Note: the PDK is modified. The flow below ran on ASAP7 with modified .lib files, in which the cells' delays, pin capacitances and power were randomly rescaled. The results are therefore not those of the original ASAP7. The other PDK files (.lef, .gds, wire RC) are unchanged.

<file path="src/rtl/mips_isa_pkg.sv">
// Shared MIPS subset definitions: opcode/function codes and fetch FSM encoding.
// Used by the fetch/issue stage and by the main control decoder.
package mips_isa_pkg;

  // Primary opcodes (instr[31:26])
  localparam logic [5:0] OP_RTYPE = 6'h00;
  localparam logic [5:0] OP_J     = 6'h02;
  localparam logic [5:0] OP_ADDI  = 6'h08;
  localparam logic [5:0] OP_SLTI  = 6'h0A;
  localparam logic [5:0] OP_ANDI  = 6'h0C;
  localparam logic [5:0] OP_ORI   = 6'h0D;
  localparam logic [5:0] OP_LW    = 6'h23;
  localparam logic [5:0] OP_SW    = 6'h2B;

  // R-type function codes (instr[5:0])
  localparam logic [5:0] FN_JR    = 6'h08;
  localparam logic [5:0] FN_ADD   = 6'h20;
  localparam logic [5:0] FN_SUB   = 6'h22;
  localparam logic [5:0] FN_SUBU  = 6'h23;
  localparam logic [5:0] FN_AND   = 6'h24;
  localparam logic [5:0] FN_OR    = 6'h25;
  localparam logic [5:0] FN_NOR   = 6'h27;
  localparam logic [5:0] FN_SLT   = 6'h2A;

  // Fetch/issue state encoding
  typedef enum logic [1:0] {
    S_IDLE  = 2'd0,
    S_FETCH = 2'd1,
    S_ISSUE = 2'd2
  } fetch_state_e;

  // Field extraction helpers
  function automatic logic [5:0] instr_opcode(input logic [31:0] instr);
    return instr[31:26];
  endfunction

  function automatic logic [5:0] instr_funct(input logic [31:0] instr);
    return instr[5:0];
  endfunction

  // True for jr: register-indirect jump resolved in the fetch stage
  function automatic logic is_jr(input logic [31:0] instr);
    return (instr[31:26] == OP_RTYPE) && (instr[5:0] == FN_JR);
  endfunction

  // True for j: pseudo-direct jump resolved in the fetch stage
  function automatic logic is_j(input logic [31:0] instr);
    return instr[31:26] == OP_J;
  endfunction

endpackage

</file>
<file path="src/rtl/isa_legal_check.sv">
// Combinational membership test for the supported MIPS subset.
// Shared with the main control decoder so both agree on what is legal.
module isa_legal_check
  import mips_isa_pkg::*;
(
  input  logic [5:0] opcode,
  input  logic [5:0] funct,
  output logic       legal
);

  // Opcode first; R-type additionally qualified by the function field
  always_comb begin
    legal = 1'b0;
    unique case (opcode)
      OP_RTYPE: begin
        unique case (funct)
          FN_ADD, FN_SUB, FN_SUBU, FN_AND,
          FN_OR, FN_NOR, FN_SLT, FN_JR: legal = 1'b1;
          default:                      legal = 1'b0;
        endcase
      end
      OP_J, OP_ADDI, OP_SLTI, OP_ANDI,
      OP_ORI, OP_LW, OP_SW:             legal = 1'b1;
      default:                          legal = 1'b0;
    endcase
  end

endmodule

</file>
<file path="src/rtl/instr_fetch_issue.sv">
// Instruction fetch and issue stage: owns the PC, fetches one word at a time over
// a req/ack handshake, splits it into MIPS fields and issues it under valid/ready.
// j and jr are resolved here by redirecting the PC at issue time.
module instr_fetch_issue
  import mips_isa_pkg::*;
#(
  parameter int unsigned         IMEM_AW  = 32,
  parameter logic [IMEM_AW-1:0]  RESET_PC = '0
) (
  input  logic               clk,
  input  logic               reset,
  input  logic               run,
  // Instruction memory
  output logic               imem_req,
  output logic [IMEM_AW-1:0] imem_addr,
  input  logic               imem_ack,
  input  logic [31:0]        imem_rdata,
  // Issue interface
  output logic               issue_valid,
  input  logic               issue_ready,
  output logic [5:0]         Opcode,
  output logic [5:0]         Function,
  output logic [4:0]         rs,
  output logic [4:0]         rt,
  output logic [4:0]         rd,
  output logic [15:0]        imm,
  input  logic [31:0]        rs_data,
  output logic [IMEM_AW-1:0] pc_out,
  output logic               illegal,
  output logic [31:0]        instr_count
);

  fetch_state_e       state;
  logic [IMEM_AW-1:0] pc;
  logic [31:0]        instr;
  logic [31:0]        count;
  logic               req_q;
  logic               valid_q;

  logic [IMEM_AW-1:0] pc_plus4;
  logic [31:0]        pc_plus4_w;
  logic [31:0]        jump_target;
  logic [IMEM_AW-1:0] pc_next;
  logic               legal;
  logic               handshake;

  isa_legal_check u_legal (
    .opcode (instr_opcode(instr)),
    .funct  (instr_funct(instr)),
    .legal  (legal)
  );

  assign handshake = valid_q & issue_ready;

  // Next PC at issue: j keeps the top nibble of PC+4, jr takes rs_data verbatim
  // (misaligned targets pass through unchanged), everything else steps by 4.
  always_comb begin
    pc_plus4    = pc + IMEM_AW'(4);
    pc_plus4_w  = 32'(pc_plus4);
    jump_target = {pc_plus4_w[31:28], instr[25:0], 2'b00};
    pc_next     = pc_plus4;
    if (is_j(instr)) begin
      pc_next = IMEM_AW'(jump_target);
    end else if (is_jr(instr)) begin
      pc_next = IMEM_AW'(rs_data);
    end
  end

  // Fetch/issue FSM with registered req/valid; reset wins over any in-flight request
  always_ff @(posedge clk) begin
    if (reset) begin
      state   <= S_IDLE;
      pc      <= RESET_PC;
      instr   <= '0;
      count   <= '0;
      req_q   <= 1'b0;
      valid_q <= 1'b0;
    end else begin
      unique case (state)
        S_IDLE: begin
          if (run) begin
            state <= S_FETCH;
            req_q <= 1'b1;
          end
        end
        S_FETCH: begin
          // run is deliberately ignored here: an issued request always completes
          if (imem_ack) begin
            instr   <= imem_rdata;
            state   <= S_ISSUE;
            req_q   <= 1'b0;
            valid_q <= 1'b1;
          end
        end
        S_ISSUE: begin
          if (handshake) begin
            count   <= count + 32'd1;
            pc      <= pc_next;
            valid_q <= 1'b0;
            if (run) begin
              state <= S_FETCH;
              req_q <= 1'b1;
            end else begin
              state <= S_IDLE;
            end
          end
        end
        default: begin
          state   <= S_IDLE;
          req_q   <= 1'b0;
          valid_q <= 1'b0;
        end
      endcase
    end
  end

  // Fields are zeroed when nothing is issued so the decoder sees an idle opcode
  always_comb begin
    imem_req    = req_q;
    imem_addr   = pc;
    issue_valid = valid_q;
    instr_count = count;
    Opcode      = '0;
    Function    = '0;
    rs          = '0;
    rt          = '0;
    rd          = '0;
    imm         = '0;
    illegal     = 1'b0;
    pc_out      = '0;
    if (valid_q) begin
      Opcode   = instr[31:26];
      Function = instr[5:0];
      rs       = instr[25:21];
      rt       = instr[20:16];
      rd       = instr[15:11];
      imm      = instr[15:0];
      illegal  = ~legal;
      pc_out   = pc;
    end
  end

endmodule

</file>
<file path="config.mk">
export PLATFORM = asap7
export DESIGN_NAME = instr_fetch_issue
export DESIGN_NICKNAME = d
export VERILOG_FILES = /design/src/rtl/mips_isa_pkg.sv /design/src/rtl/isa_legal_check.sv /design/src/rtl/instr_fetch_issue.sv
export SDC_FILE = /design/constraint.sdc
export NUM_CORES = 1
export LEC_CHECK = 0
export BUFFER_PORTS_ARGS = -buffer_cell BUFx2_ASAP7_75t_R
export CAP_MARGIN = 10
export CORE_MARGIN = 3
export CORE_UTILIZATION = 50
export CORNER = WC
export CTS_CLUSTER_SIZE = 8
export DETAILED_ROUTE_END_ITERATION = 8
export MAX_ROUTING_LAYER = M5
export PLACE_DENSITY = 0.78
export SYNTH_ARGS = -nofsm -noshare
export SYNTH_HDL_FRONTEND = slang
export SYNTH_SLANG_ARGS = --single-unit
export WC_NLDM_LIB_FILES = /design/modified/asap7sc7p5t_AO_RVT_SS_nldm_211120.lib /design/modified/asap7sc7p5t_INVBUF_RVT_SS_nldm_220122.lib /design/modified/asap7sc7p5t_OA_RVT_SS_nldm_211120.lib /design/modified/asap7sc7p5t_SIMPLE_RVT_SS_nldm_211120.lib /design/modified/asap7sc7p5t_SEQ_RVT_SS_nldm_220123.lib
</file>
<file path="constraint.sdc">
# times in ps, capacitances in fF
create_clock -name clk -period 650 [get_ports clk]
set_input_delay 130 -clock clk [delete_from_list [all_inputs] [get_ports clk]]
set_output_delay 130 -clock clk [all_outputs]
set_load 10 [all_outputs]
</file>
<file path="asap7_excerpts/config.mk">
# Some lines of asap7/config.mk
# The design's config.mk overrides what is set with ?=.
export DONT_USE_CELLS          = *x1p*_ASAP7* *xp*_ASAP7*
export DONT_USE_CELLS          += SDF* ICG*
export IO_PLACER_H             ?= M4
export IO_PLACER_V             ?= M5
export MIN_ROUTING_LAYER       ?= M2
export MIN_CLK_ROUTING_LAYER   ?= M4
export MAX_ROUTING_LAYER       ?= M7
</file>
<file path="asap7_excerpts/tech.lef">
# Some lines of asap7/lef/asap7_tech_1x_201209.lef
LAYER M2
  TYPE ROUTING ;
  DIRECTION HORIZONTAL ;
  WIDTH 0.018 ;
  PITCH 0.045 0.036 ;
END M2
LAYER M3
  TYPE ROUTING ;
  DIRECTION VERTICAL ;
  PITCH 0.036 ;
  WIDTH 0.018 ;
END M3
LAYER M4
  TYPE ROUTING ;
  DIRECTION HORIZONTAL ;
  PITCH 0.048 ;
  WIDTH 0.024 ;
END M4
LAYER M5
  TYPE ROUTING ;
  DIRECTION VERTICAL ;
  PITCH 0.048 ;
  WIDTH 0.024 ;
END M5
LAYER M6
  TYPE ROUTING ;
  DIRECTION HORIZONTAL ;
  PITCH 0.064 ;
  WIDTH 0.032 ;
END M6
LAYER M7
  TYPE ROUTING ;
  DIRECTION VERTICAL ;
  PITCH 0.064 ;
  WIDTH 0.032 ;
  TYPE ROUTING ;
  DIRECTION VERTICAL ;
END M7
# Some lines of asap7/lef/asap7sc7p5t_28_R_1x_220121a.lef
SITE asap7sc7p5t
  CLASS CORE ;
  SIZE 0.054 BY 0.270 ;
END asap7sc7p5t
</file>
<file path="asap7_excerpts/setRC.tcl">
# Some lines of asap7/setRC.tcl
# Resistance in kohm and capacitance in fF, per um of wire. Final timing uses extracted values instead.
set_layer_rc -layer M2 -resistance 4.62311E-02 -capacitance 1.84542E-01
set_layer_rc -layer M3 -resistance 3.63251E-02 -capacitance 1.53955E-01
set_layer_rc -layer M4 -resistance 2.03083E-02 -capacitance 1.89434E-01
set_layer_rc -layer M5 -resistance 1.93005E-02 -capacitance 1.71593E-01
set_layer_rc -layer M6 -resistance 1.18619E-02 -capacitance 1.76146E-01
set_layer_rc -layer M7 -resistance 1.25311E-02 -capacitance 1.47030E-01
set_wire_rc -signal -resistance 3.23151E-02 -capacitance 1.73323E-01
set_wire_rc -clock -resistance 5.13971E-02 -capacitance 1.44549E-01
</file>
<file path="asap7_excerpts/modified/cells.lib">
/* Modified .lib (not the original ASAP7 values) */
/* Excerpt of the modified library that the flow read. It holds, for a selection of cell families,
   the type with the most instances after synthesis of the first run. Some cells of the worst setup
   path after layout of the first run are included. Delay tables are given for some arcs of that
   path, cut to the rows and columns near its slews and loads. Further tables are examples, with
   their first few index points only. Units and nominal conditions, the same in each file, are given
   once. Everything else is left out. */
/* /design/modified/asap7sc7p5t_AO_RVT_SS_nldm_211120.lib (modified) */
library (asap7sc7p5t_AO_RVT_SS_nldm_211120) {
  delay_model : table_lookup;
  capacitive_load_unit (1,ff);
  leakage_power_unit : "1pW";
  time_unit : "1ps";
  voltage_unit : "1V";
  nom_voltage : 0.63;
  lu_table_template (delay_template_7x7_x1) {
    variable_1 : input_net_transition;
    variable_2 : total_output_net_capacitance;
  }
  cell (AO21x1_ASAP7_75t_R) {
    area : 0.08748;
    leakage_power () {
      value : 1994.46;
    }
    pin (Y) {
      direction : output;
      function : "(A1 * A2) + (B)";
      timing () {
        related_pin : "A1";
        timing_sense : positive_unate;
        timing_type : combinational;
        cell_rise (delay_template_7x7_x1) {
          index_1 ("5, 10");
          index_2 ("0.72, 1.44");
          values ( \
            "32.6254, 39.5679", \
            "34.295, 41.2416" \
          );
        }
      }
    }
    pin (A1) {
      direction : input;
      capacitance : 0.637987;
    }
    pin (A2) {
      direction : input;
      capacitance : 0.655032;
    }
    pin (B) {
      direction : input;
      capacitance : 0.656135;
    }
  }
}
/* /design/modified/asap7sc7p5t_INVBUF_RVT_SS_nldm_220122.lib (modified) */
library (asap7sc7p5t_INVBUF_RVT_SS_nldm_211120) {
  lu_table_template (delay_template_7x7_x1) {
    variable_1 : input_net_transition;
    variable_2 : total_output_net_capacitance;
  }
  cell (BUFx2_ASAP7_75t_R) {
    area : 0.0729;
    leakage_power () {
      value : 2131.07;
    }
    pin (Y) {
      direction : output;
      function : "A";
    }
    pin (A) {
      direction : input;
      capacitance : 0.49637;
    }
  }
  cell (BUFx3_ASAP7_75t_R) {
    area : 0.08748;
    pin (Y) {
      direction : output;
      function : "A";
      timing () {
        related_pin : "A";
        timing_sense : positive_unate;
        timing_type : combinational;
        cell_fall (delay_template_7x7_x1) {
          index_1 ("10, 20, 40, 80");
          index_2 ("2.88, 5.76, 11.52");
          values ( \
            "33.9931, 40.423, 51.8144", \
            "38.163, 44.6087, 56.0095", \
            "46.0598, 52.5297, 63.9258", \
            "58.5055, 65.2587, 76.9094" \
          );
        }
      }
    }
    pin (A) {
      direction : input;
      capacitance : 0.575953;
    }
  }
  cell (INVx1_ASAP7_75t_R) {
    area : 0.04374;
    leakage_power () {
      value : 1074.88;
    }
    pin (Y) {
      direction : output;
      function : "!A";
      timing () {
        related_pin : "A";
        timing_sense : negative_unate;
        timing_type : combinational;
        cell_rise (delay_template_7x7_x1) {
          index_1 ("5, 10, 20");
          index_2 ("0.72, 1.44");
          values ( \
            "13.8111, 20.3264", \
            "16.2706, 22.8309", \
            "21.1419, 27.84" \
          );
        }
      }
    }
    pin (A) {
      direction : input;
      capacitance : 0.74082;
    }
  }
}
/* /design/modified/asap7sc7p5t_OA_RVT_SS_nldm_211120.lib (modified) */
library (asap7sc7p5t_OA_RVT_SS_nldm_211120) {
  lu_table_template (delay_template_7x7_x1) {
    variable_1 : input_net_transition;
    variable_2 : total_output_net_capacitance;
  }
  power_lut_template (power_template_7x7_x1) {
    variable_1 : input_transition_time;
    variable_2 : total_output_net_capacitance;
  }
  cell (OA211x2_ASAP7_75t_R) {
    area : 0.11664;
    leakage_power () {
      value : 3322.19;
    }
    pin (Y) {
      direction : output;
      function : "(A1 * B * C) + (A2 * B * C)";
      timing () {
        related_pin : "A1";
        timing_sense : positive_unate;
        timing_type : combinational;
        cell_rise (delay_template_7x7_x1) {
          index_1 ("5, 10, 20");
          index_2 ("1.44, 2.88");
          values ( \
            "35.9422, 42.1405", \
            "37.2603, 43.4434", \
            "40.0736, 46.2747" \
          );
        }
      }
      internal_power () {
        related_pin : "C";
        when : "(!A1 * A2 * B)";
        rise_power (power_template_7x7_x1) {
          index_1 ("5, 10");
          index_2 ("1.44, 2.88");
          values ( \
            "0.113921, 0.116907", \
            "0.113386, 0.11638" \
          );
        }
      }
    }
    pin (A1) {
      direction : input;
      capacitance : 0.50682;
    }
    pin (A2) {
      direction : input;
      capacitance : 0.539171;
    }
    pin (B) {
      direction : input;
      capacitance : 0.408735;
    }
    pin (C) {
      direction : input;
      capacitance : 0.420175;
    }
  }
}
/* /design/modified/asap7sc7p5t_SIMPLE_RVT_SS_nldm_211120.lib (modified) */
library (asap7sc7p5t_SIMPLE_RVT_SS_nldm_211120) {
  lu_table_template (delay_template_7x7_x1) {
    variable_1 : input_net_transition;
    variable_2 : total_output_net_capacitance;
  }
  power_lut_template (power_template_7x7_x1) {
    variable_1 : input_transition_time;
    variable_2 : total_output_net_capacitance;
  }
  cell (AND2x2_ASAP7_75t_R) {
    area : 0.08748;
    leakage_power () {
      value : 2619.81;
    }
    pin (Y) {
      direction : output;
      function : "(A * B)";
    }
    pin (A) {
      direction : input;
      capacitance : 0.501196;
    }
    pin (B) {
      direction : input;
      capacitance : 0.549235;
    }
  }
  cell (AND4x1_ASAP7_75t_R) {
    area : 0.10206;
    pin (Y) {
      direction : output;
      function : "(A * B * C * D)";
      timing () {
        related_pin : "C";
        timing_sense : positive_unate;
        timing_type : combinational;
        cell_rise (delay_template_7x7_x1) {
          index_1 ("20, 40, 80");
          index_2 ("0.72, 1.44, 2.88");
          values ( \
            "46.8625, 53.515, 64.7151", \
            "50.8533, 57.4669, 68.6228", \
            "57.7125, 64.5099, 75.9653" \
          );
        }
      }
      timing () {
        related_pin : "D";
        timing_sense : positive_unate;
        timing_type : combinational;
        cell_rise (delay_template_7x7_x1) {
          index_1 ("40, 80, 160, 320");
          index_2 ("0.72, 1.44");
          values ( \
            "50.7867, 57.4005", \
            "56.2927, 63.1327", \
            "64.9092, 71.8852", \
            "77.7364, 85.3168" \
          );
        }
      }
    }
    pin (A) {
      direction : input;
      capacitance : 0.619428;
    }
    pin (B) {
      direction : input;
      capacitance : 0.572254;
    }
    pin (C) {
      direction : input;
      capacitance : 0.568186;
    }
    pin (D) {
      direction : input;
      capacitance : 0.589659;
    }
  }
  cell (AND4x2_ASAP7_75t_R) {
    area : 0.11664;
    pin (Y) {
      direction : output;
      function : "(A * B * C * D)";
      timing () {
        related_pin : "D";
        timing_sense : positive_unate;
        timing_type : combinational;
        cell_rise (delay_template_7x7_x1) {
          index_1 ("20, 40, 80");
          index_2 ("1.44, 2.88");
          values ( \
            "56.4231, 63.965", \
            "59.8924, 67.4498", \
            "65.9153, 73.5862" \
          );
        }
      }
    }
    pin (A) {
      direction : input;
      capacitance : 0.618148;
    }
    pin (B) {
      direction : input;
      capacitance : 0.571362;
    }
    pin (C) {
      direction : input;
      capacitance : 0.567298;
    }
    pin (D) {
      direction : input;
      capacitance : 0.587092;
    }
  }
  cell (NAND2x1_ASAP7_75t_R) {
    area : 0.08748;
    leakage_power () {
      value : 1132.09;
    }
    pin (Y) {
      direction : output;
      function : "(!A) + (!B)";
      timing () {
        related_pin : "A";
        timing_sense : negative_unate;
        timing_type : combinational;
        cell_rise (delay_template_7x7_x1) {
          index_1 ("5, 10, 20");
          index_2 ("0.72, 1.44");
          values ( \
            "19.4741, 25.6491", \
            "21.6132, 27.8412", \
            "26.2156, 32.4058" \
          );
        }
      }
    }
    pin (A) {
      direction : input;
      capacitance : 0.943397;
    }
    pin (B) {
      direction : input;
      capacitance : 0.942933;
    }
  }
  cell (NOR2x1_ASAP7_75t_R) {
    area : 0.08748;
    leakage_power () {
      value : 1149.65;
    }
    pin (Y) {
      direction : output;
      function : "(!A * !B)";
      timing () {
        related_pin : "B";
        timing_sense : negative_unate;
        timing_type : combinational;
        cell_fall (delay_template_7x7_x1) {
          index_1 ("5, 10, 20, 40");
          index_2 ("0.72, 1.44");
          values ( \
            "12.5379, 17.1244", \
            "14.5884, 19.1801", \
            "19.0149, 23.7156", \
            "25.3352, 31.7361" \
          );
        }
      }
      internal_power () {
        related_pin : "B";
        rise_power (power_template_7x7_x1) {
          index_1 ("5, 10");
          index_2 ("0.72, 1.44, 2.88");
          values ( \
            "0.123553, 0.125352, 0.126339", \
            "0.120241, 0.122398, 0.124202" \
          );
        }
      }
    }
    pin (A) {
      direction : input;
      capacitance : 0.911999;
    }
    pin (B) {
      direction : input;
      capacitance : 0.926984;
    }
  }
  cell (OR3x1_ASAP7_75t_R) {
    area : 0.08748;
    leakage_power () {
      value : 1598.31;
    }
    pin (Y) {
      direction : output;
      function : "(A) + (B) + (C)";
    }
    pin (A) {
      direction : input;
      capacitance : 0.565654;
    }
    pin (B) {
      direction : input;
      capacitance : 0.52623;
    }
    pin (C) {
      direction : input;
      capacitance : 0.526767;
    }
  }
  cell (OR4x1_ASAP7_75t_R) {
    area : 0.10206;
    pin (Y) {
      direction : output;
      function : "(A) + (B) + (C) + (D)";
      timing () {
        related_pin : "D";
        timing_sense : positive_unate;
        timing_type : combinational;
        cell_rise (delay_template_7x7_x1) {
          index_1 ("20, 40, 80");
          index_2 ("0.72, 1.44");
          values ( \
            "21.2639, 25.2691", \
            "26.3618, 30.4194", \
            "33.5246, 37.6159" \
          );
        }
      }
    }
    pin (A) {
      direction : input;
      capacitance : 0.570608;
    }
    pin (B) {
      direction : input;
      capacitance : 0.525176;
    }
    pin (C) {
      direction : input;
      capacitance : 0.521029;
    }
    pin (D) {
      direction : input;
      capacitance : 0.540694;
    }
  }
  cell (XNOR2x2_ASAP7_75t_R) {
    area : 0.16038;
    leakage_power () {
      value : 2459.97;
    }
    pin (Y) {
      direction : output;
      function : "(A * B) + (!A * !B)";
      timing () {
        related_pin : "A";
        timing_sense : positive_unate;
        timing_type : combinational;
        when : "B";
        cell_rise (delay_template_7x7_x1) {
          index_1 ("5, 10, 20");
          index_2 ("1.44, 2.88, 5.76");
          values ( \
            "32.8704, 38.9367, 49.4181", \
            "34.2346, 40.303, 50.7854", \
            "36.9232, 42.9805, 53.4662" \
          );
        }
      }
    }
    pin (A) {
      direction : input;
      capacitance : 0.974366;
    }
    pin (B) {
      direction : input;
      capacitance : 0.927494;
    }
  }
}
/* /design/modified/asap7sc7p5t_SEQ_RVT_SS_nldm_220123.lib (modified) */
library (asap7sc7p5t_SEQ_RVT_SS_nldm_220123) {
  lu_table_template (delay_template_7x7) {
    variable_1 : input_net_transition;
    variable_2 : total_output_net_capacitance;
  }
  power_lut_template (passive_power_template_7x1) {
    variable_1 : input_transition_time;
  }
  cell (DFFHQNx1_ASAP7_75t_R) {
    area : 0.2916;
    leakage_power () {
      value : 3148.24;
    }
    pin (QN) {
      direction : output;
      function : "IQN";
      timing () {
        related_pin : "CLK";
        timing_sense : non_unate;
        timing_type : rising_edge;
        cell_rise (delay_template_7x7) {
          index_1 ("40, 80");
          index_2 ("2.88, 5.76");
          values ( \
            "98.2833, 118.762", \
            "108.335, 128.816" \
          );
        }
      }
    }
    pin (CLK) {
      direction : input;
      capacitance : 0.460037;
      internal_power () {
        when : "(!D * !QN)";
        fall_power (passive_power_template_7x1) {
          index_1 ("5, 10");
          values ( \
            "0.428737, 0.426739" \
          );
        }
      }
    }
    pin (D) {
      direction : input;
      capacitance : 0.540468;
    }
    ff (IQN,IQNN) {
      clocked_on : "CLK";
      next_state : "!D";
    }
  }
}
</file>
Results with the modified .lib:
# --- Word level (Yosys, flattened, before mapping) ---
# Cells that the tools add are included.
totals:
  reg_bits: 100
  input_bits: 69
  output_inout_bits: 142
op_classes:
  n_bitwise: 3
  eq_ne: 20
  n_mux: 24
  addsub: 2
  n_reduce_logical: 10
ops:
  columns: ["operator", "count"]
  rows:
  - ["2-to-1 mux 32 bit", 3]
  - ["equality test 6 bit (second input constant)", 9]
  - ["adder 32 x 1 -> 32 bit (second input constant)", 1]
  - ["adder 32 x 3 -> 32 bit (second input constant)", 1]
  - ["equality test 6 x 4 -> 1 bit (second input constant)", 5]
  - ["2-to-1 mux 16 bit", 1]
  - ["2-to-1 mux 5 bit", 3]
  - ["2-to-1 mux 6 bit", 2]
  - ["2-to-1 mux 1 bit", 8]
  - ["OR reduction 8 bit", 1]
  - ["OR reduction 7 bit", 1]
  - ["equality test 6 x 2 -> 1 bit (second input constant)", 1]
  - ["logical NOT 6 bit", 1]
  - ["2-to-1 mux 2 bit", 3]
  - ["inequality test 2 bit (second input constant)", 3]
  - ["one-hot mux 1 bit (3 select lines)", 2]
  - ["one-hot mux 2 bit (3 select lines)", 1]
  - ["AND reduction 2 bit", 3]
  - ["AND reduction 3 bit", 2]
  - ["equality test 2 x 1 -> 1 bit (second input constant)", 1]
  - ["equality test 2 bit (second input constant)", 1]
  - ["logical NOT 2 bit", 1]
  - ["NOT 1 bit", 2]
  - ["one-hot mux 1 bit (2 select lines)", 1]
  - ["other kinds (2)", 2]

# --- Longest topological paths before layout ---
# Gate-level depths: netlist of the first run.
depth:
  depth_word: 6
  depth_mapped: 10

# --- Cells and area by module ---
# A second synthesis of the first run with hierarchy kept.
unflattened:
  hier_cells: 807
  hier_area_um2: 94.653
modules_own_cells:
  columns: ["module", "cells_per_inst", "seq_area_each_um2", "area_each_um2", "instances"]
  rows:
  - ["instr_fetch_issue", 790, 29.160, 92.948, 1]
  - ["isa_legal_check", 17, 0.000, 1.706, 1]

# --- Worst setup path before layout of the first run ---
# OpenSTA, ideal clock, no wires.
synth_path:
  path_type: "flip-flop to output port"
  startpoint: "register instr[31]"
  endpoint: "output port illegal"
  t_required_ps: 520.0
  path_stages_with_launch: 7
  path_slack_ps: 21.7
  arrival_ps: 498.3
  cell_sequence: "DFFHQNx1 -> BUFx6f -> AND5x2 -> AND2x2 -> BUFx2 -> AO21x1 -> NOR2x1"
synth_between:
  elab_chain_len: 5
  word_cells_on_any_way: 12
  classes_between: "7 x eq/ne; 2 x mux; 1 x bitwise; 2 x reduce/logical"
synth_rtl:
  columns: ["element", "line_no", "source"]
  rows:
  - ["start, declared", "instr_fetch_issue.sv:35", "logic [31:0] instr;"]
  - ["start signal, assigned", "instr_fetch_issue.sv:89", "instr <= imem_rdata;"]
  - ["equality test 6 x 2 -> 1 bit, or another cell as far along", "isa_legal_check.sv:14", "unique case (opcode)"]
  - ["OR reduction 7 bit", "isa_legal_check.sv:14", null]
  - ["one-hot mux 1 bit (2 select lines) (*)", "isa_legal_check.sv:14", null]
  - ["NOT 1 bit (*)", "instr_fetch_issue.sv:138", "illegal = ~legal;"]
  - ["2-to-1 mux 1 bit (*)", "instr_fetch_issue.sv:131", "if (valid_q) begin"]
  - ["end, declared", "instr_fetch_issue.sv:29", "output logic illegal,"]
# Mark *: on every way between the ends. The rest lies on a longest branch, timed or not.

# --- Final worst setup path of the first run ---
layout_path:
  startpoint: "register instr[4]"
  endpoint: "output port illegal"
layout_between:
  elab_chain_len: 6
  word_cells_on_any_way: 13
  classes_between: "8 x eq/ne; 3 x mux; 1 x bitwise; 1 x reduce/logical"
layout_rtl:
  columns: ["element", "line_no", "source"]
  rows:
  - ["equality test 6 x 4 -> 1 bit / equality test 6 bit (equally long branches)", "isa_legal_check.sv:16", "unique case (funct)"]
  - ["OR reduction 8 bit (*)", "isa_legal_check.sv:16", null]
  - ["2-to-1 mux 1 bit (*)", "isa_legal_check.sv:16", null]
  - ["one-hot mux 1 bit (2 select lines) (*)", "isa_legal_check.sv:14", null]
  - ["NOT 1 bit (*)", "instr_fetch_issue.sv:138", null]
  - ["2-to-1 mux 1 bit (*)", "instr_fetch_issue.sv:131", null]
# Marks and branches as above.

# --- Cells and area after synthesis of the first run, for the excerpt's cell types ---
synth_cell_usage:
  columns: ["cell", "count", "area_um2"]
  rows:
  - ["DFFHQNx1", 100, 29.160]
  - ["INVx1", 92, 4.024]
  - ["NOR2x1", 75, 6.561]
  - ["NAND2x1", 55, 4.811]
  - ["BUFx2", 53, 3.864]
  - ["OA211x2", 47, 5.482]
  - ["OR3x1", 37, 3.237]
  - ["AO21x1", 35, 3.062]
  - ["AND2x2", 32, 2.799]
  - ["XNOR2x2", 27, 4.330]
  - ["OR4x1", 23, 2.347]
  - ["BUFx3", 7, 0.612]
  - ["AND4x1", 6, 0.612]
  - ["AND4x2", 3, 0.350]
  - ["types not in the excerpt (24)", 146, 17.977]
  - ["total", 738, 89.230]

# --- Cell delays on the worst setup path of the routed design of the first run ---
# Extracted parasitics: loads include the wires, and delays are computed at the effective capacitance, not at the whole load.
layout_path_start:
  path_type: "flip-flop to output port"
  launch_clk_at_ps: 115.2
layout_arcs:
  columns: ["cell", "arc", "edges", "wire_delay_in_ps", "input_transition_ps", "fanout", "load_cap_fF", "arc_delay_ps"]
  rows:
  - ["DFFHQNx1", "CLK -> QN", "rise -> rise", 0.0, 52.8, 5, 5.03, 116.6]
  - ["AND4x1", "D -> Y", "rise -> rise", 0.2, 87.7, 1, 0.83, 58.1]
  - ["AND4x2", "D -> Y", "rise -> rise", 0.1, 25.7, 2, 1.91, 59.8]
  - ["AND4x1", "C -> Y", "rise -> rise", 0.2, 30.3, 1, 0.63, 48.1]
  - ["OR4x1", "D -> Y", "rise -> rise", 0.0, 22.0, 1, 1.12, 23.9]
  - ["NOR2x1", "B -> Y", "rise -> fall", 0.1, 18.8, 1, 0.96, 20.0]
  - ["BUFx3", "A -> Y", "fall -> fall", 0.1, 31.0, 1, 10.51, 57.3]
layout_capture:
  arrival_ps: 501.7
  t_required_ps: 520.0
  path_slack_ps: 18.3

Results with the modified .lib:
==> metrics.txt, run 1 <==
# TYPE chip_impl_metric gauge
chip_impl_info{name="outcome",value="finished clean"} 1
chip_impl_metric{name="chipHeight",unit="um"} 19.36
chip_impl_info{name="worstPathCellList",value="AND4x1, AND4x2, AND4x1, OR4x1, NOR2x1, BUFx3"} 1
chip_impl_metric{name="clk_latency",unit="ps"} 116
chip_impl_metric{name="power_leakage",unit="nW"} 1787
chip_impl_metric{name="fin_worst_hold_slack",unit="ps"} 57.81
chip_impl_metric{name="grt.overflow.total",unit=""} 0
chip_impl_metric{name="yosys_warnings",unit=""} 1
chip_impl_metric{name="worstMarginPinSlew",unit="ps"} 192.8
chip_impl_metric{name="globalplace.congestion",unit=""} 0.6319
chip_impl_metric{name="areaGrowthSynthToFinish",unit="%"} 18.89
chip_impl_metric{name="ioPinCount",unit=""} 211
chip_impl_metric{name="final.period_utilization",unit=""} 0.9718
chip_impl_metric{name="ys_ff_latch",unit=""} 100
chip_impl_metric{name="cap_viol_max_count",unit=""} 0
chip_impl_metric{name="via_count",unit=""} 7469
chip_impl_metric{name="post_drt_wl_per_cell",unit="um"} 2.611
chip_impl_metric{name="numPlacedInstances",unit=""} 989
chip_impl_info{name="crit_family",value="simple AND/OR/NAND/NOR gates"} 1
chip_impl_metric{name="place_ws",unit="ps"} 75.97
chip_impl_info{name="kind_of_end_point_of_the_critical_path",value="output pin"} 1
chip_impl_metric{name="grt_pass1_wl",unit="mm"} 3.757
chip_impl_metric{name="synth_cell_type_count",unit=""} 38
chip_impl_metric{name="core_area",unit="sq um"} 172.2
chip_impl_info{name="cts_tree",value="built"} 1
chip_impl_info{name="cpMaxStageDelayCell",value="DFFHQNx1"} 1
chip_impl_metric{name="detailedRoute.firstPassIterationCount",unit=""} 4
chip_impl_metric{name="design.final.nets",unit=""} 982
chip_impl_metric{name="slowest_delay",unit="ps"} 117
chip_impl_metric{name="grt_util_all_layers",unit=""} 0.1051
chip_impl_metric{name="critical_path_arrival",unit="ps"} 502
chip_impl_metric{name="final_cell_count_no_fill",unit=""} 1014
chip_impl_metric{name="htree_num_levels",unit=""} 3
chip_impl_metric{name="synth_area",unit="sq um"} 89.23
chip_impl_metric{name="path_clk_slew",unit="ps"} 53
chip_impl_info{name="yosysTopAreaCell",value="DFFHQNx1"} 1
chip_impl_metric{name="cts_hold_buffers",unit=""} 0
chip_impl_metric{name="fin_setup_tns",unit="ps"} 0
chip_impl_metric{name="path_buf_inv",unit=""} 1
chip_impl_info{name="grt_setup_unrepaired",value="false"} 1
chip_impl_metric{name="die_x",unit="um"} 19.36
chip_impl_metric{name="timing.max_slew.rel_slack",unit=""} 0.3976
chip_impl_info{name="crit_path_start_kind",value="flip-flop"} 1
chip_impl_metric{name="worstPathMaxFanout",unit=""} 5
chip_impl_info{name="critical-path-top-cell-by-count",value="AND4x1"} 1
chip_impl_metric{name="final_period_minus_worst_setup_slack",unit="ps"} 631.7
chip_impl_info{name="cells_taking_the_most_area_after_synthesis",value="DFFHQNx1, NOR2x1, OA211x2"} 1
chip_impl_metric{name="finalCoreUtilization",unit=""} 0.6162
chip_impl_metric{name="power_density",unit="mW/mm^2"} 2733
chip_impl_metric{name="p_total",unit="mW"} 0.2899
chip_impl_metric{name="min_path_cells",unit=""} 2
chip_impl_metric{name="grt_max_degree",unit=""} 68
chip_impl_metric{name="drt-total-wl",unit="mm"} 2.648
chip_impl_metric{name="setup-violations-final",unit=""} 0
chip_impl_info{name="timing.setup.critical_path_class",value="reg -> out"} 1
chip_impl_metric{name="synth_sequential_area_ratio",unit=""} 0.3268
chip_impl_metric{name="post_route_cells_drive_above_1_share",unit=""} 0.4292
chip_impl_metric{name="final_max_slew_viol_count",unit=""} 0
chip_impl_metric{name="synthesis.instances",unit=""} 738
chip_impl_info{name="hp-class",value="in -> reg"} 1
chip_impl_metric{name="net_count_after_synthesis",unit=""} 807
chip_impl_metric{name="synth_top_area_frac",unit=""} 0.3268
chip_impl_metric{name="fin_worst_skew",unit="ps"} 9.842
chip_impl_metric{name="fp-row-count",unit=""} 48
chip_impl_metric{name="start_util",unit=""} 0.5183
chip_impl_metric{name="viasPerCell",unit=""} 7.366
chip_impl_metric{name="maximum_frequency_from_static_timing_analysis",unit="MHz"} 1583
chip_impl_metric{name="final_area",unit="sq um"} 106.1
chip_impl_metric{name="dieArea",unit="sq um"} 374.7
chip_impl_metric{name="drtAntennaViolNets",unit=""} 0
chip_impl_metric{name="place.detailed.hpwl",unit="mm"} 2.136
chip_impl_metric{name="drc_errors",unit=""} 0
chip_impl_metric{name="grt_pass1_vias",unit=""} 6485
chip_impl_metric{name="final_hold_viol_count",unit=""} 0
chip_impl_metric{name="clkSinkCount",unit=""} 100
chip_impl_metric{name="required",unit="ps"} 520
chip_impl_metric{name="cp.depth",unit=""} 6
chip_impl_metric{name="numCtsBuffers",unit=""} 9
chip_impl_metric{name="rr_worst_depth",unit=""} 7
chip_impl_metric{name="num_antenna_cells",unit=""} 0
chip_impl_metric{name="maximum_clock_path_buffer_count",unit=""} 2
chip_impl_info{name="cts_root_buf",value="BUFx4"} 1
chip_impl_metric{name="drtIter0Drc",unit=""} 278
chip_impl_metric{name="syn_area_per_cell",unit="sq um"} 0.1209
chip_impl_metric{name="irDropWorstVdd",unit="mV"} 1.239
chip_impl_metric{name="portBuffers",unit=""} 210
chip_impl_metric{name="minimum_setup_slack_in_the_final_design",unit="ps"} 18.33
chip_impl_metric{name="placed_cell_area",unit="sq um"} 102.8
-- Yosys cell counts (all sizes together) --
cell and count:
AND2 34, AND3 22, AND4 9, AND5 2, AO21 35, AO22 3
AO221 12, AO32 7, AOI21 12, AOI211 5, AOI22 1, AOI221 4
BUF 72, DFFHQN 100, INV 92, NAND2 56, NAND3 1, NOR2 75
NOR3 2, OA21 18, OA211 47, OAI21 14, OAI22 5, OR2 8
OR3 37, OR4 23, OR5 14, XNOR2 27, XOR2 1
-- registers in the layout, summed over array words and instances, names as in the netlist --
signal	cells
imem_addr	32
imem_req	1
instr	32
instr_count	32
issue_valid	1
state	2
-- per-layer routing --
metal / up-vias / global-route usage / wire (um) / part of all wire
M4: 140 / 0.04942 / 409 / 0.15
M3: 601 / 0.1431 / 1094 / 0.41
M1: 2847 / - / - / -
M5: 0 / 0.03952 / 220 / 0.083
M7: - / - / 0 / 0
M6: 0 / - / 0 / 0
M2: 3881 / 0.1667 / 923 / 0.35
-- timing repair --
| action | CTS | global route |
|---|---|---|
| setup buffers | 7 | 2 |
| pin swaps | 1 | 1 |
| setup endpoints to repair | 1 | 1 |
| cloned | 0 | 0 |
| gates resized for setup | 1 | 0 |
-- area by class of cell --
type                       count  area [sq um]
timing repair buffer         236         17.77
tap                           96         2.799
clock buffer                  13         2.304
fill                         995         66.08
sequential                   100         29.19
clock inverter                 3        0.2187
multi-input combinational    474         49.73
inverter                      92         4.068
-- where the power goes --
part           switching (mW)  internal (mW)  total [mW]
combinational          0.0321         0.0186      0.0521
clock                  0.0511         0.0405      0.0917
sequential            0.00523          0.141       0.146
-- path summary, 6_finish.rpt --
path,start,to,slack (ps)
worst min register to register,imem_addr[27],imem_addr[27],103
worst max register to register,instr[3],imem_addr[14],91
worst max-delay path,instr[4],illegal,18
worst min-delay path,imem_rdata[30],instr[30],58
-- kinds of logic (layout without fill, tap and decap cells) --
| family | Yosys count | in the layout | synth area share |
|---|---|---|---|
| buf+inv | 164 | 344 | 0.1158 |
| flops | 100 | 100 | 0.3268 |
| compound gates | 163 | 163 | 0.2123 |
| simple gates | 283 | 283 | 0.2948 |
| xor+xnor | 28 | 28 | 0.05033 |
-- cell usage in the layout, fill, tap and decap left out, types with 2 or more instances in the layout --
cell type,n
OA21x2,18
AND3x1,22
OR3x1,37
OR5x1,14
NOR3x1,2
AO22x1,3
BUFx6f,3
OR2x2,8
NOR2x1,75
AND2x2,32
XNOR2x2,27
AO32x1,7
OAI22x1,5
AOI21x1,12
DFFHQNx1,99
AND2x4,2
OA211x2,47
BUFx3,24
AO21x1,35
AOI211x1,5
AND4x1,6
OR4x1,23
BUFx4,9
NAND2x1,55
INVx3,3
AND4x2,3
AO221x1,12
INVx1,91
BUFx2,210
OAI21x1,14
AOI221x1,4
BUFx24,3
Power figures use the tool's default switching activity.
==> inputs of run 2 (changes only) <==
--- a/config.mk
+++ b/config.mk
@@ -14,6 +14,7 @@
 export DETAILED_ROUTE_END_ITERATION = 8
 export MAX_ROUTING_LAYER = M5
 export PLACE_DENSITY = 0.78
+export REMOVE_ABC_BUFFERS = 1
 export SYNTH_ARGS = -nofsm -noshare
 export SYNTH_HDL_FRONTEND = slang
 export SYNTH_SLANG_ARGS = --single-unit
Results with the modified .lib:
==> run 2 against run 1 <==
Critical path depth stayed put. Worst hold slack worse by 2.9 ps. Register-to-register slack worse by 7 ps. Critical endpoint unchanged.
==> metrics.txt, run 2 (synthesized netlist as in run 1, its figures left out) <==
# TYPE chip_impl_metric gauge
chip_impl_metric{name="grt_util_all_layers",unit=""} 0.1034
chip_impl_metric{name="grt.overflow.total",unit=""} 0
chip_impl_metric{name="ioPinCount",unit=""} 211
chip_impl_metric{name="cap_viol_max_count",unit=""} 0
chip_impl_metric{name="grt_pass1_wl",unit="mm"} 3.718
chip_impl_metric{name="chipHeight",unit="um"} 19.36
chip_impl_metric{name="maximum_clock_path_buffer_count",unit=""} 2
chip_impl_metric{name="final.period_utilization",unit=""} 0.9713
chip_impl_info{name="kind_of_end_point_of_the_critical_path",value="output pin"} 1
chip_impl_metric{name="grt_pass1_vias",unit=""} 6431
chip_impl_metric{name="power_leakage",unit="nW"} 1795
chip_impl_metric{name="setup-violations-final",unit=""} 0
chip_impl_metric{name="drc_errors",unit=""} 0
chip_impl_metric{name="detailedRoute.firstPassIterationCount",unit=""} 4
chip_impl_metric{name="m4_length",unit="um"} 351
chip_impl_metric{name="num_antenna_cells",unit=""} 0
chip_impl_info{name="cts_root_buf",value="BUFx4"} 1
chip_impl_metric{name="required",unit="ps"} 520
chip_impl_metric{name="core_area",unit="sq um"} 172.2
chip_impl_info{name="most_common_cell_after_layout_fill_and_taps_aside",value="BUFx2"} 1
chip_impl_metric{name="clk_latency",unit="ps"} 117
chip_impl_info{name="hp-class",value="in -> reg"} 1
chip_impl_metric{name="drtIter0Drc",unit=""} 189
chip_impl_metric{name="post_route_cells_drive_above_1_share",unit=""} 0.4346
chip_impl_metric{name="place.detailed.hpwl",unit="mm"} 2.078
chip_impl_info{name="cts_tree",value="built"} 1
chip_impl_metric{name="globalplace.congestion",unit=""} 0.6281
chip_impl_metric{name="post_drt_wl_per_cell",unit="um"} 2.535
chip_impl_metric{name="irDropWorstVdd",unit="mV"} 1.388
chip_impl_info{name="highest_layer",value="M5"} 1
chip_impl_metric{name="htree_num_levels",unit=""} 3
chip_impl_info{name="timing.setup.critical_path_class",value="reg -> out"} 1
chip_impl_metric{name="power_density",unit="mW/mm^2"} 2621
chip_impl_metric{name="path_clk_slew",unit="ps"} 60
chip_impl_metric{name="dieArea",unit="sq um"} 374.7
chip_impl_metric{name="worstPathMaxFanout",unit=""} 13
chip_impl_metric{name="via_count",unit=""} 7238
chip_impl_metric{name="final_max_slew_viol_count",unit=""} 0
chip_impl_metric{name="fin_setup_tns",unit="ps"} 0
chip_impl_metric{name="areaGrowthSynthToFinish",unit="%"} 19.56
chip_impl_info{name="crit_path_start_kind",value="flip-flop"} 1
chip_impl_metric{name="cts_hold_buffers",unit=""} 0
chip_impl_metric{name="fin_worst_skew",unit="ps"} 9.567
chip_impl_metric{name="timing.max_slew.rel_slack",unit=""} 0.3381
chip_impl_metric{name="drt-total-wl",unit="mm"} 2.588
chip_impl_metric{name="fp-row-count",unit=""} 48
chip_impl_metric{name="final_period_minus_worst_setup_slack",unit="ps"} 631.4
chip_impl_metric{name="final_area",unit="sq um"} 106.7
chip_impl_metric{name="routedLengthm2",unit="um"} 920
chip_impl_metric{name="portBuffers",unit=""} 210
chip_impl_metric{name="routed-wl-m3",unit="mm"} 1.138
chip_impl_info{name="final_cell_mix",value="BUFx2, DFFHQNx1, INVx1"} 1
chip_impl_metric{name="grt_max_degree",unit=""} 49
chip_impl_metric{name="drtAntennaViolNets",unit=""} 0
chip_impl_metric{name="placed_cell_area",unit="sq um"} 102.8
chip_impl_metric{name="numCtsBuffers",unit=""} 9
chip_impl_metric{name="viasPerCell",unit=""} 7.089
chip_impl_metric{name="maximum_frequency_from_static_timing_analysis",unit="MHz"} 1584
chip_impl_metric{name="critical_path_arrival",unit="ps"} 501
chip_impl_metric{name="design.final.nets",unit=""} 989
chip_impl_metric{name="die_x",unit="um"} 19.36
chip_impl_metric{name="start_util",unit=""} 0.5183
chip_impl_metric{name="final_hold_viol_count",unit=""} 0
chip_impl_info{name="outcome",value="finished clean"} 1
chip_impl_metric{name="worstMarginPinSlew",unit="ps"} 211.8
chip_impl_metric{name="clkSinkCount",unit=""} 100
run 2: worst max-delay path, cell delays in order (launching register included):
cell and delay [ps]:
DFFHQNx1 90, BUFx3 37, AND5x2 64, AND2x6 55, AO21x1 52, NOR2x1 36, BUFx6f 47
run 2: routing by layer:
layer,up-vias,GRT usage
M6,0,-
M5,0,0.03058
M7,-,-
M3,487,0.1521
M4,132,0.04574
M1,2861,-
M2,3758,0.1607
run 2: power by group:
part,switching (mW),internal [mW]
Sequential,0.00466,0.141
Clock,0.0598,0.0208
Combinational,0.0325,0.0193
Total,0.0969,0.181
run 2: timing repair:
| action | in CTS | in global routing |
|---|---|---|
| resized for setup | 5 | 5 |
| setup endpoints to repair | 27 | 21 |
| setup buffers | 8 | 7 |
| pin swaps | 1 | 1 |
run 2: through the flow:
stage / instances / hold slack, ps / power, mW / setup slack [ps] / util
after floorplan: 666 / 92.07 / 0.1900 / -629.0 / -
after global placement: 990 / 103.0 / 0.2018 / 65.79 / 0.5974
after detailed placement: 990 / 103.7 / 0.2022 / 60.36 / 0.5974
after CTS: 1014 / 50.34 / 0.2792 / 1.679 / 0.6155
after global routing: 1021 / 43.46 / 0.2879 / -0.4493 / 0.6197
final: 1021 / 54.86 / 0.2796 / 18.63 / 0.6197
run 2: cell type report:
type,count,area (sq um)
Fill cell,974,65.48
Multi-Input combinational cell,474,49.82
Sequential cell,100,29.20
Timing Repair Buffer,243,18.50
Inverter,92,4.068
Tap cell,96,2.799
Clock inverter,7,1.371
Clock buffer,9,0.9185
run 2: path summary, 6_finish.rpt:
check | end | startpoint | cells after the start | slack [ps]
max | illegal | instr[29] | 6 | 19
max reg2reg | imem_addr[7] | instr[29] | 7 | 84
min | instr[15] | imem_rdata[15] | 2 | 55
min reg2reg | imem_addr[17] | imem_addr[17] | 1 | 104
==> inputs of run 3 (changes only) <==
--- a/config.mk
+++ b/config.mk
@@ -5,15 +5,15 @@
 export SDC_FILE = /design/constraint.sdc
 export NUM_CORES = 1
 export LEC_CHECK = 0
-export BUFFER_PORTS_ARGS = -buffer_cell BUFx2_ASAP7_75t_R
 export CAP_MARGIN = 10
 export CORE_MARGIN = 3
 export CORE_UTILIZATION = 50
 export CORNER = WC
-export CTS_CLUSTER_SIZE = 8
+export CTS_CLUSTER_SIZE = 25
 export DETAILED_ROUTE_END_ITERATION = 8
+export DONT_BUFFER_PORTS = 1
 export MAX_ROUTING_LAYER = M5
-export PLACE_DENSITY = 0.78
+export PLACE_DENSITY = 0.68
 export REMOVE_ABC_BUFFERS = 1
 export SYNTH_ARGS = -nofsm -noshare
 export SYNTH_HDL_FRONTEND = slang
Results with the modified .lib:
==> run 3 against run 2 <==
Combinational power decreased by 14%. Fmax shrank 0.14%. Cell area decreased by 14%. Cell count is 19% lower. Clock-buffer cell count grew 2. Sequential share of layout area grew 4.3 points. Sequential cell count is the same. Sequential power is essentially flat. Largest cell class unchanged. Via count decreased by 9.5%. Register-to-register slack lost 8 ps. Critical endpoint unchanged. Largest power group unchanged. Setup slack got worse by 0.91 ps. Non-clock buffer count fell by 199.
==> metrics.txt, run 3 (synthesized netlist as in run 1, its figures left out) <==
# TYPE chip_impl_metric gauge
chip_impl_info{name="outcome",value="finished clean"} 1
chip_impl_metric{name="final_area",unit="sq um"} 92.07
chip_impl_metric{name="num_antenna_cells",unit=""} 0
chip_impl_metric{name="power_density",unit="mW/mm^2"} 3006
chip_impl_metric{name="post_drt_wl_per_cell",unit="um"} 3.102
chip_impl_metric{name="maximum_frequency_from_static_timing_analysis",unit="MHz"} 1582
chip_impl_metric{name="areaGrowthSynthToFinish",unit="%"} 3.186
chip_impl_info{name="most_common_cell_after_layout_fill_and_taps_aside",value="DFFHQNx1"} 1
chip_impl_metric{name="drt-total-wl",unit="mm"} 2.550
chip_impl_metric{name="via_count",unit=""} 6550
chip_impl_info{name="final_cell_mix",value="DFFHQNx1, INVx1, NOR2x1"} 1
chip_impl_metric{name="post_route_cells_drive_above_1_share",unit=""} 0.2796
chip_impl_metric{name="final_max_slew_viol_count",unit=""} 0
chip_impl_metric{name="grt_pass1_wl",unit="mm"} 3.632
chip_impl_info{name="critical_path.startpoint",value="instr[30]"} 1
chip_impl_info{name="grt_setup_unrepaired",value="false"} 1
chip_impl_metric{name="start_util",unit=""} 0.5183
chip_impl_metric{name="design.final.nets",unit=""} 790
chip_impl_metric{name="grt_util_all_layers",unit=""} 0.1024
chip_impl_metric{name="clkSinkCount",unit=""} 100
chip_impl_metric{name="power_leakage",unit="nW"} 1431
chip_impl_metric{name="globalplace.congestion",unit=""} 0.6474
chip_impl_info{name="kind_of_end_point_of_the_critical_path",value="output pin"} 1
chip_impl_metric{name="dieArea",unit="sq um"} 374.7
chip_impl_info{name="cts_root_buf",value="BUFx4"} 1
chip_impl_metric{name="die_x",unit="um"} 19.36
chip_impl_metric{name="cap_viol_max_count",unit=""} 0
chip_impl_metric{name="drtAntennaViolNets",unit=""} 0
chip_impl_metric{name="critical_path_arrival",unit="ps"} 502
chip_impl_metric{name="netSwitchingPower",unit="mW"} 0.09151
chip_impl_metric{name="worstMarginPinSlew",unit="ps"} 259.1
chip_impl_metric{name="chipHeight",unit="um"} 19.36
chip_impl_info{name="cp-endpoint",value="illegal"} 1
chip_impl_metric{name="worstPathMaxFanout",unit=""} 16
chip_impl_metric{name="combinationalPowerShare",unit=""} 0.165
chip_impl_metric{name="setup-violations-final",unit=""} 0
chip_impl_metric{name="placed_cell_area",unit="sq um"} 89.07
chip_impl_metric{name="fin_worst_skew",unit="ps"} 10.76
chip_impl_metric{name="fin_worst_hold_slack",unit="ps"} 3.887
chip_impl_metric{name="timing.max_slew.rel_slack",unit=""} 0.1902
chip_impl_info{name="cpMaxStageDelayCell",value="DFFHQNx1"} 1
chip_impl_metric{name="numCtsBuffers",unit=""} 9
chip_impl_metric{name="detailedRoute.firstPassIterationCount",unit=""} 5
chip_impl_info{name="regToRegStartpoint",value="instr[3]"} 1
chip_impl_metric{name="drtIter0Drc",unit=""} 173
chip_impl_metric{name="rr_worst_depth",unit=""} 7
chip_impl_metric{name="viasPerCell",unit=""} 7.968
chip_impl_metric{name="finalCoreUtilization",unit=""} 0.5348
chip_impl_metric{name="drc_errors",unit=""} 0
chip_impl_metric{name="grt_max_degree",unit=""} 52
chip_impl_metric{name="seq_power_share",unit=""} 0.530
chip_impl_metric{name="irDropWorstVdd",unit="mV"} 0.9884
chip_impl_metric{name="grt.overflow.total",unit=""} 0
chip_impl_metric{name="netSwitchingFraction",unit=""} 0.3306
chip_impl_metric{name="place.detailed.hpwl",unit="mm"} 1.982
chip_impl_metric{name="grt_pass1_vias",unit=""} 6063
chip_impl_info{name="crit_path_start_kind",value="flip-flop"} 1
chip_impl_metric{name="final_period_minus_worst_setup_slack",unit="ps"} 632.3
chip_impl_metric{name="clk_latency",unit="ps"} 118
chip_impl_metric{name="final_hold_viol_count",unit=""} 0
chip_impl_metric{name="clockPowerShare",unit=""} 0.305
chip_impl_metric{name="internal_power",unit="mW"} 0.1838
chip_impl_info{name="timing.setup.critical_path_class",value="reg -> out"} 1
chip_impl_info{name="r2r-end",value="imem_addr[14]"} 1
chip_impl_info{name="worstPathCellList",value="AND5x2, AND2x6, AO21x1, NOR2x1, BUFx6f"} 1
chip_impl_metric{name="ioPinCount",unit=""} 211
chip_impl_metric{name="slowest_delay",unit="ps"} 96
chip_impl_metric{name="p_total",unit="mW"} 0.2768
chip_impl_metric{name="final.period_utilization",unit=""} 0.9727
chip_impl_metric{name="setup.reg_to_reg.worst_slack",unit="ps"} 76
chip_impl_info{name="hp-class",value="in -> reg"} 1
chip_impl_metric{name="portBuffers",unit=""} 0
chip_impl_metric{name="path_clk_slew",unit="ps"} 58
chip_impl_metric{name="required",unit="ps"} 520
chip_impl_metric{name="maximum_clock_path_buffer_count",unit=""} 2
chip_impl_metric{name="htree_num_levels",unit=""} 3
chip_impl_metric{name="fp-row-count",unit=""} 48
chip_impl_info{name="cts_tree",value="built"} 1
chip_impl_metric{name="core_area",unit="sq um"} 172.2
-- run 3: per-layer routing --
metal	wire length (um)	part of all wire	track usage	vias to the layer above
M7	0	0	-	-
M6	0	0	-	0
M5	220	0.086	0.04135	0
M4	358	0.14	0.05068	144
M3	1067	0.42	0.1405	472
M2	904	0.35	0.1565	3471
M1	-	-	-	2463
-- run 3: repair_timing --
item | 4_1_cts | 5_1_grt
setup buffers | 6 | 0
setup endpoints to repair | 1 | 9
hold buffers | 3 | 1
hold endpoints to repair | 3 | 1
resized for setup | 1 | 3
pin swaps | 1 | 6
-- run 3: layout make-up --
type | count | area, sq um
fillers | 904 | 80.09
multi-input cells | 474 | 49.82
flip-flops and latches | 100 | 29.19
repair buffers | 44 | 4.199
inverters | 92 | 4.082
well taps | 96 | 2.799
clock buffers | 11 | 1.473
clock inverters | 5 | 0.5103
-- run 3: worst min path at each step --
stage                             start       endpoint  cells after the start
final                             reset  imem_addr[19]                      1
after global placement    imem_addr[27]  imem_addr[27]                      1
after detailed placement  imem_addr[27]  imem_addr[27]                      1
after global routing              reset  imem_addr[19]                      1
after floorplan           imem_addr[17]  imem_addr[17]                      1
after CTS                         reset  imem_addr[19]                      1
-- run 3: through the flow --
step	setup slack, ps	TNS (ps)	std cells
after floorplan	-629.0	-44535	666
after global placement	84.82	0	796
after detailed placement	72.83	0	796
after CTS	1.938	0	821
after global routing	0.6036	0	822
final	17.72	0	822
-- run 3: worst max-delay path: cells and delay by family, from the launching register on --
family	cells	cell delay [ps]
simple gates	3	183
flops	1	96
compound gates	1	56
buf+inv	1	45
-- run 3: power by group through the flow --
stage	sequential, mW	clock (mW)	combinational [mW]
6_report	0.147	0.0844	0.0458
5_1_grt	0.147	0.0889	0.0478
4_1_cts	0.147	0.0846	0.0455
3_5_place_dp	0.153	0	0.0434
3_3_place_gp	0.153	0	0.0431
2_1_floorplan	0.155	0	0.0351
